## src/rtl/ram_bist_pkg.sv

```systemverilog
// Shared constants and state encoding for the RAM self-test controller.
package ram_bist_pkg;
  localparam int DEPTH  = 128;
  localparam int ADDR_W = 8;
  localparam int DATA_W = 8;
  localparam logic [DATA_W-1:0] PAT = 8'h55;

  typedef enum logic [2:0] {IDLE, W0, RW1, RW2, R3, DONE} state_t;
endpackage

```

## src/rtl/ram_bist_addr_gen.sv

```systemverilog
// Up/down address counter with synchronous load and a terminal-address flag.
// last is combinational on the current count and direction; no wrap is ever requested by the controller.
module ram_bist_addr_gen
  import ram_bist_pkg::*;
#(
  parameter int N = 128
) (
  input  logic              clk,
  input  logic              rst_n,
  input  logic              load,
  input  logic [ADDR_W-1:0] load_val,
  input  logic              step,
  input  logic              up,
  output logic [ADDR_W-1:0] addr,
  output logic              last
);

  always_ff @(posedge clk or negedge rst_n) begin
    if (!rst_n) begin
      addr <= '0;
    end else if (load) begin
      addr <= load_val;
    end else if (step) begin
      addr <= up ? addr + 1'b1 : addr - 1'b1;
    end
  end

  assign last = up ? (addr == ADDR_W'(N - 1)) : (addr == '0);

endmodule

```

## src/rtl/ram_bist.sv

```systemverilog
// March-style BIST for a 128x8 synchronous RAM: W0(up), RW1(up), RW2(down), pipelined R3(up) + flush.
// All RAM controls are registered; read data is compared one edge after the read address was sampled.
module ram_bist #(
  parameter int DEPTH = ram_bist_pkg::DEPTH,
  parameter logic [ram_bist_pkg::DATA_W-1:0] PAT = ram_bist_pkg::PAT
) (
  input  logic                              clk,
  input  logic                              rst_n,
  input  logic                              start,
  output logic                              cs,
  output logic                              wr_e,
  output logic                              o_e,
  output logic [ram_bist_pkg::ADDR_W-1:0]   addr,
  output logic [ram_bist_pkg::DATA_W-1:0]   wdata,
  input  logic [ram_bist_pkg::DATA_W-1:0]   rdata,
  output logic                              busy,
  output logic                              done,
  output logic                              pass,
  output logic [ram_bist_pkg::ADDR_W-1:0]   fail_addr,
  output logic [ram_bist_pkg::DATA_W-1:0]   fail_data
);
  import ram_bist_pkg::*;

  state_t              state;
  logic                ph;        // RW phases: 0 = read cycle, 1 = compare/write cycle
  logic                flush;
  logic                cmp_vld;
  logic [ADDR_W-1:0]   cmp_addr;
  logic [DATA_W-1:0]   exp_dat;
  logic                ag_load, ag_step, ag_up, ag_last;
  logic [ADDR_W-1:0]   ag_val;

  assign o_e     = cs & ~wr_e;
  assign exp_dat = (state == RW2) ? ~PAT : PAT;

  ram_bist_addr_gen #(.N(DEPTH)) u_addr_gen (
    .clk      (clk),
    .rst_n    (rst_n),
    .load     (ag_load),
    .load_val (ag_val),
    .step     (ag_step),
    .up       (ag_up),
    .addr     (addr),
    .last     (ag_last)
  );

  always_comb begin
    ag_load = 1'b0;
    ag_step = 1'b0;
    ag_val  = '0;
    ag_up   = (state != RW2);
    case (state)
      IDLE, DONE: ag_load = start;
      W0: begin
        ag_load = ag_last;
        ag_step = !ag_last;
      end
      RW1, RW2: begin
        if (ph && rdata == exp_dat) begin
          ag_load = ag_last;
          ag_step = !ag_last;
          ag_val  = (state == RW1) ? ADDR_W'(DEPTH - 1) : '0;
        end
      end
      R3: ag_step = !flush && !(cmp_vld && rdata != PAT) && !ag_last;
      default: ;
    endcase
  end

  always_ff @(posedge clk or negedge rst_n) begin
    if (!rst_n) begin
      state     <= IDLE;
      ph        <= 1'b0;
      flush     <= 1'b0;
      cmp_vld   <= 1'b0;
      cmp_addr  <= '0;
      cs        <= 1'b0;
      wr_e      <= 1'b0;
      wdata     <= '0;
      busy      <= 1'b0;
      done      <= 1'b0;
      pass      <= 1'b0;
      fail_addr <= '0;
      fail_data <= '0;
    end else begin
      case (state)
        IDLE, DONE: begin
          if (start) begin
            state     <= W0;
            busy      <= 1'b1;
            done      <= 1'b0;
            pass      <= 1'b0;
            fail_addr <= '0;
            fail_data <= '0;
            cs        <= 1'b1;
            wr_e      <= 1'b1;
            wdata     <= PAT;
          end
        end
        W0: begin
          if (ag_last) begin
            state <= RW1;
            ph    <= 1'b0;
            wr_e  <= 1'b0;
          end
        end
        RW1, RW2: begin
          if (!ph) begin
            ph    <= 1'b1;
            wr_e  <= 1'b1;
            wdata <= (state == RW1) ? ~PAT : PAT;
          end else if (rdata != exp_dat) begin
            state     <= DONE;
            cs        <= 1'b0;
            wr_e      <= 1'b0;
            busy      <= 1'b0;
            done      <= 1'b1;
            pass      <= 1'b0;
            fail_addr <= addr;
            fail_data <= rdata;
          end else begin
            ph   <= 1'b0;
            wr_e <= 1'b0;
            if (ag_last) begin
              state   <= (state == RW1) ? RW2 : R3;
              cmp_vld <= 1'b0;
              flush   <= 1'b0;
            end
          end
        end
        R3: begin
          // rdata here belongs to the read issued one cycle earlier (cmp_addr)
          if (cmp_vld && rdata != PAT) begin
            state     <= DONE;
            cs        <= 1'b0;
            wr_e      <= 1'b0;
            busy      <= 1'b0;
            done      <= 1'b1;
            pass      <= 1'b0;
            fail_addr <= cmp_addr;
            fail_data <= rdata;
          end else if (flush) begin
            state <= DONE;
            busy  <= 1'b0;
            done  <= 1'b1;
            pass  <= 1'b1;
            flush <= 1'b0;
          end else begin
            cmp_vld  <= 1'b1;
            cmp_addr <= addr;
            if (ag_last) begin
              flush <= 1'b1;
              cs    <= 1'b0;
            end
          end
        end
        default: state <= IDLE;
      endcase
    end
  end

endmodule

```

## config.mk

```make
export PLATFORM = ihp-sg13g2
export DESIGN_NAME = ram_bist
export DESIGN_NICKNAME = d
export VERILOG_FILES = /design/src/rtl/ram_bist_pkg.sv /design/src/rtl/ram_bist_addr_gen.sv /design/src/rtl/ram_bist.sv
export SDC_FILE = /design/constraint.sdc
export NUM_CORES = 1
export LEC_CHECK = 0
export ABC_CLOCK_PERIOD_IN_PS = 3600
export BUFFER_PORTS_ARGS = -buffer_cell sg13g2_buf_1
export CORE_MARGIN = 24
export CORE_UTILIZATION = 55
export DETAILED_ROUTE_END_ITERATION = 10
export GPL_ROUTABILITY_DRIVEN = 0
export PLACE_DENSITY = 0.8
export SYNTH_ARGS = -nofsm -noshare
export SYNTH_HDL_FRONTEND = slang
export SYNTH_HIERARCHICAL = 1
export SYNTH_SLANG_ARGS = --single-unit
export TNS_END_PERCENT = 20
```

## constraint.sdc

```tcl
create_clock -name clk -period 3.6 [get_ports clk]
set_input_delay 0.54 -clock clk [delete_from_list [all_inputs] [get_ports clk]]
set_output_delay 0.54 -clock clk [all_outputs]
set_load 0.01 [all_outputs]
```

==> run_results.csv, run 1 <==
group,metric,value,unit
status,outcome,"completed",
logic_synthesis,synth-xor-area-share,1.89,%
routing,ant_nets,0,
logic_synthesis,ys_seq_elements,45,
logic_synthesis,syn-cell-area,0.00460,sq mm
logic_synthesis,synth_mux_area_share,11.7,%
floorplanning,dieArea,0.0195,sq mm
sta,drv_fanout,0,
sta,finClkSkew,0.00902,ns
clock_network,cts_buffer_depth,2,
placed_design,preCtsSetupSlack,1.37,ns
worst_setup_path,cp.arrival,2.41,ns
worst_setup_path,crit_top_cell,"nand2b_1",
final_layout,final_cells,327,
global_routing,first_global_vias,2052,
logic_synthesis,syn_avg_cell_area,17.4,sq um
sta,worst_slew_pin_slew,0.605,ns
routing,wirelength,8280,um
global_routing,overflow,0,
clock_network,clk_latency,0.23,ns
floorplanning,placementRows,23,
worst_setup_path,slowest_delay,0.27,ns
logic_synthesis,seq_area_frac_synth,47.9,%
placed_design,dpl.hpwl,6650,um
worst_setup_path,slowest_stage,"nor2_1",
power_and_ir_drop,cellLeakagePower,207,nW
sta,setup_ws,1.30,ns
sta,fin_crit,2.30,ns
clock_network,cts_tree,"built",
final_layout,post-route-cell-area,0.00503,sq mm
floorplanning,initial_utilization,58.1,%
floorplanning,die_y,139,um
sta,drv_slew,0,
floorplanning,tap_cells,0,
routing,wire_per_inst,25.3,um
routing,firstDrtPassIters,4,
clock_network,clk_pin_slew,0.05,ns
placed_design,placed_cells,315,
hold_path,hp-class,"flip-flop to flip-flop",
global_routing,grt_pass1_wl,13000,um
logic_synthesis,syn_inst,264,
worst_setup_path,cp_top_family,"simple AND/OR/NAND/NOR gates",
routing,drc,0,
sta,hold_viol,0,
final_layout,layout_common_cells,"68 x buf_1, 45 x dfrbpq_1, 25 x inv_1",
final_layout,drive_gt1_share,7.65,%
clock_network,hold_buffers,0,
placed_design,numPortBuffers,48,
routing,drt_iter0_drc,148,
logic_synthesis,yosysWarningCount,4,
sta,finalSetupViolations,0,
worst_setup_path,worstPathCellList,"nand2b_1 > nor2_2 > inv_1 > nor4_2 > a22oi_1 > nor2_1 > mux2_1 > nand2b_1 > a21oi_1 > or2_1 > buf_1 > or4_1 > nand3_1",
floorplanning,pin_count,49,
flow_run,cap_violations,0,
floorplanning,core_area,0.00793,sq mm
final_layout,area_growth,9.26,%
clock_network,htree_levels,3,
worst_setup_path,cp.buffers_inverters,2,
final_layout,antenna_cells,0,
worst_setup_path,crit_required,3.71,ns
power_and_ir_drop,powerDensity,358,mW/mm^2
power_and_ir_drop,p_total,0.00180,W
sta,post-route-period-util,64.0,%
clock_network,numCtsBuffers,9,
worst_setup_path,end_kind,"flip-flop",
global_routing,antenna_found_initial,0,
placed_design,placed_area,0.00488,sq mm
worst_setup_path,path_max_fanout,8,
sta,final.setup.tns,0,ns
sta,fmaxAchievable,0.434,GHz
final_layout,final_net_count,337,
final_layout,num-fill-cells,401,
global_routing,grt_max_degree,9,
routing,avgViaCountPerCell,6.23,
logic_synthesis,yosys.area_share.simple,21.3,%
logic_synthesis,synth_flop_cell,"dfrbpq_1",
final_layout,mostFrequentLayoutCell,"buf_1",
sta,max-slew-margin-rel,75.9,%
power_and_ir_drop,vdd.ir_drop.worst,3.09,mV
clock_network,cts-root-buf,"buf_4",
sta,rsz0062_at_grt,"false",
floorplanning,fp.dieW,139,um
routing,vias,2038,
logic_synthesis,synth_compound_area_share,9.76,%
global_routing,grt_use_total,5.91,%
clock_network,ctsResizeCount,0,
logic_synthesis,synth_cell_types,34,
worst_setup_path,startpoint_type,"flip-flop",
worst_setup_path,path_class,"flip-flop to flip-flop",
clock_network,cts_setup_buffers,0,
logic_synthesis,synth_comb_area_leader,"simple AND/OR/NAND/NOR gates",
logic_synthesis,synth_nets,275,
clock_network,cts.sinks,45,
-- flip-flops by register name, indices dropped and copies added, names as in the netlist, 2 cells and up --
name / flops
fail_addr: 8
wdata: 2
cmp_addr: 8
u_addr_gen/addr: 8
fail_data: 8
state: 3
-- worst register-to-register path: cells and delay by family (launching register included) --
kind,cells,stage delay (ns)
DFF,1,0.25
and+or+nand+nor,8,1.22
muxes,1,0.18
AOI/OAI and AO/OA,2,0.22
buffers and inverters,2,0.30
-- kinds of logic (layout without fill, tap and decap cells) --
| family | count (synthesis) | in the layout |
|---|---|---|
| AND/OR/NAND/NOR | 99 | 99 |
| AO/OA/AOI/OAI | 45 | 45 |
| XOR/XNOR | 6 | 6 |
| multiplexers | 29 | 29 |
| flip-flops | 45 | 45 |
| other | 1 | 1 |
| buffers and inverters | 39 | 102 |
-- where the power goes --
part	switching (W)	total [W]	internal, W
logic	0.000341	0.000642	0.000301
clock network	0.000110	0.000205	0.0000945
registers	0.0000751	0.000953	0.000878
-- routing by layer --
layer	vias to the layer above	wire length (um)	global-route usage [%]
Metal1	1066	-	-
Metal3	37	3510	8.63
Metal2	935	4560	15.9
Metal5	-	0	0
Metal4	0	212	0
-- synth_stat cells (all sizes together), types with 3 or more instances --
cell type	instances	area share [%]
or3	3	0.83
and3	5	1.4
nor2	15	2.5
and2	5	0.99
nand2b	8	1.6
o21ai	13	2.6
nor4	5	1.4
nor2b	22	4.7
xnor2	4	1.3
and4	4	1.3
dfrbpq	45	48
or4	3	0.95
nand3b	3	0.83
a22oi	15	3.5
a21o	4	1.1
nand2	9	1.4
a21oi	13	2.6
mux2	29	12
inv	22	2.6
buf	17	4.7
nand3	9	1.8
nor3	5	0.99
-- area by class of cell --
cell class                      instances  area, sq um  area share, %
Tie cell                                1         7.26          0.144
Clock inverter                          3         16.3          0.325
Multi-Input combinational cell        179         2060           40.9
Sequential cell                        45         2200           43.8
Inverter                               22          120           2.38
Timing Repair Buffer                   68          494           9.81
Clock buffer                            9          131           2.60
-- stage by stage --
step	hold WS [ns]	util, %
6_report	0.292	63.4
4_1_cts	0.297	63.4
3_5_place_dp	0.284	61.6
5_1_grt	0.325	63.4
3_3_place_gp	0.278	61.6
2_1_floorplan	0.288	-
-- final timing paths --
check	slack (ns)	cells past startpoint	startpoint	end
min in group asynchronous	0.59	1	rst_n	wr_e
max in group asynchronous	2.30	4	rst_n	cmp_addr[5]
hold / removal	0.29	2	done	done
hold reg to reg	0.29	2	done	done
setup reg to reg	1.30	13	state[1]	u_addr_gen/addr[6]
setup / recovery	1.30	13	state[1]	u_addr_gen/addr[6]
(Power assumes the default switching activity.)
==> run 2, diff against run 1 <==
--- a/config.mk
+++ b/config.mk
@@ -5,7 +5,7 @@
 export SDC_FILE = /design/constraint.sdc
 export NUM_CORES = 1
 export LEC_CHECK = 0
-export ABC_CLOCK_PERIOD_IN_PS = 3600
+export ABC_CLOCK_PERIOD_IN_PS = 2300
 export BUFFER_PORTS_ARGS = -buffer_cell sg13g2_buf_1
 export CORE_MARGIN = 24
 export CORE_UTILIZATION = 55
==> constraint.sdc (replaced) <==
create_clock -name clk -period 2.3 [get_ports clk]
set_input_delay 0.345 -clock clk [delete_from_list [all_inputs] [get_ports clk]]
set_output_delay 0.345 -clock clk [all_outputs]
set_load 0.01 [all_outputs]
==> run 2 against run 1 <==
Cell count increased by 1.5%; via count increased by 1.3%; sequential cell count unchanged; routed wire length decreased by 0.58%; power increased by 57%; clock skew decreased by 0.00075 ns; global-route usage about the same; first-iteration DRC count decreased by 3.4%; worst setup slack got worse by 1.1 ns; critical path type unchanged; critical endpoint unchanged; largest cell class unchanged; highest routed layer unchanged.
==> run_results.csv, run 2 (same netlist as run 1, synthesis figures left out) <==
group,metric,value,unit
status,outcome,"completed",
routing,wire_per_inst,24.8,um
global_routing,grtUsagemetal2,15.4,%
routing,ant_nets,0,
placed_design,placed_area,0.00491,sq mm
floorplanning,core_area,0.00793,sq mm
floorplanning,fp.dieW,139,um
worst_setup_path,path_max_fanout,8,
sta,hold_viol,0,
worst_setup_path,path_class,"flip-flop to flip-flop",
sta,max-slew-margin-rel,74.1,%
worst_setup_path,crit_top_cell,"nand2b_1",
clock_network,ctsResizeCount,0,
floorplanning,dieArea,0.0195,sq mm
worst_setup_path,slowest_delay,0.25,ns
sta,finClkSkew,0.00828,ns
final_layout,final_net_count,342,
global_routing,first_global_vias,2052,
worst_setup_path,cp.arrival,2.17,ns
global_routing,top_usage_layer,"Metal2",
routing,drc,0,
final_layout,num-fill-cells,419,
flow_run,cap_violations,0,
hold_path,hp-class,"flip-flop to flip-flop",
clock_network,cts.sinks,45,
clock_network,cts-root-buf,"buf_4",
global_routing,grt_max_degree,9,
routing,firstDrtPassIters,4,
sta,drv_fanout,0,
global_routing,grt_use_total,5.92,%
sta,fin_crit,2.06,ns
global_routing,antenna_found_initial,0,
sta,final.setup.tns,0,ns
floorplanning,initial_utilization,58.1,%
floorplanning,die_y,139,um
routing,drt_iter0_drc,143,
worst_setup_path,crit_required,2.41,ns
clock_network,numCtsBuffers,9,
routing,wirelength,8230,um
floorplanning,placementRows,23,
worst_setup_path,slowest_stage,"dfrbpq_1",
final_layout,drive_gt1_share,7.53,%
global_routing,grt_util_metal4,0,%
worst_setup_path,end_kind,"flip-flop",
sta,rsz0062_at_grt,"false",
routing,avgViaCountPerCell,6.22,
power_and_ir_drop,vdd.ir_drop.worst,4.32,mV
sta,finalSetupViolations,0,
final_layout,post-route-cell-area,0.00507,sq mm
sta,hold_ws,0.291,ns
worst_setup_path,cp_top_family,"simple AND/OR/NAND/NOR gates",
final_layout,area_growth,10.1,%
sta,drv_slew,0,
global_routing,overflow,0,
placed_design,dpl.hpwl,6590,um
placed_design,numPortBuffers,48,
clock_network,cts_buffer_depth,2,
worst_setup_path,worstPathCellList,"nand2b_1 > nor2_2 > inv_1 > and4_2 > a22oi_1 > nor2_1 > mux2_1 > nand2b_1 > a21oi_1 > or2_1 > buf_1 > nor2b_1 > o21ai_1 > nand3_1",
global_routing,grt_use_metal3,9.05,%
routing,vias,2065,
final_layout,mostFrequentLayoutCell,"buf_1",
clock_network,cts_tree,"built",
worst_setup_path,cp.buffers_inverters,2,
sta,fmaxAchievable,0.485,GHz
clock_network,htree_levels,3,
clock_network,clk_pin_slew,0.05,ns
global_routing,grt_pass1_wl,13000,um
power_and_ir_drop,cellLeakagePower,200,nW
sta,worst_slew_pin_slew,0.649,ns
final_layout,layout_common_cells,"73 x buf_1, 45 x dfrbpq_1, 25 x inv_1",
final_layout,antenna_cells,0,
worst_setup_path,startpoint_type,"flip-flop",
floorplanning,tap_cells,0,
floorplanning,pin_count,49,
power_and_ir_drop,powerDensity,556,mW/mm^2
clock_network,clk_latency,0.23,ns
sta,post-route-period-util,89.7,%
## run 2: cell types whose count changed in the layout (fill, tap and decap cells not counted)
cell   delta
buf_1     +5
## run 2: path summary, 6_finish.rpt
check                      cells after the start      from  slack, ns                 end
min in group asynchronous                      1     rst_n       0.44            state[2]
max reg2reg                                   14  state[2]       0.24  u_addr_gen/addr[6]
min reg2reg                                    2      pass       0.29                pass
min                                            2      pass       0.29                pass
max in group asynchronous                      3     rst_n       1.32        fail_addr[5]
max                                           14  state[2]       0.24  u_addr_gen/addr[6]
## run 2: worst register-to-register path, stage delays in order, from the launching register on
cell,delay (ns)
dfrbpq_1,0.25
nand2b_1,0.16
nor2_2,0.06
inv_1,0.12
and4_2,0.24
a22oi_1,0.13
nor2_1,0.16
mux2_1,0.15
nand2b_1,0.06
a21oi_1,0.07
or2_1,0.17
buf_1,0.18
nor2b_1,0.06
o21ai_1,0.05
nand3_1,0.09
## run 2: repair_timing
item | CTS | global route
hold buffers | 0 | 0
endpoints found under the setup margin | 0 | 3
setup buffers | 0 | 1
## run 2: area by class of cell
class | count | area [sq um] | area share, %
Sequential cell | 45 | 2200 | 43.5
Multi-Input combinational cell | 179 | 2060 | 40.6
Timing Repair Buffer | 73 | 530 | 10.5
Clock buffer | 9 | 131 | 2.58
Inverter | 22 | 120 | 2.36
Clock inverter | 3 | 16.3 | 0.322
Tie cell | 1 | 7.26 | 0.143
## run 2: through the flow
stage	std cells	util [%]	power (W)	setup slack, ns
final	332	63.9	0.00282	0.237
after global routing	332	63.9	0.00300	0.0704
after CTS	331	63.8	0.00284	0.193
after detailed placement	319	61.9	0.00252	0.211
after global placement	319	61.9	0.00249	0.308
after floorplan	264	-	0.00231	0.283
## run 2: power by group
part           internal, W  switching (W)
Clock             0.000148       0.000171
Sequential         0.00137       0.000119
Combinational     0.000472       0.000533
## run 2: layer usage
metal | share of wire, % | routed length, um | vias to the layer above
Metal3 | 44 | 3620 | 44
Metal1 | - | - | 1082
Metal4 | 2.5 | 203 | 0
Metal5 | 0 | 0 | -
Metal2 | 54 | 4410 | 939
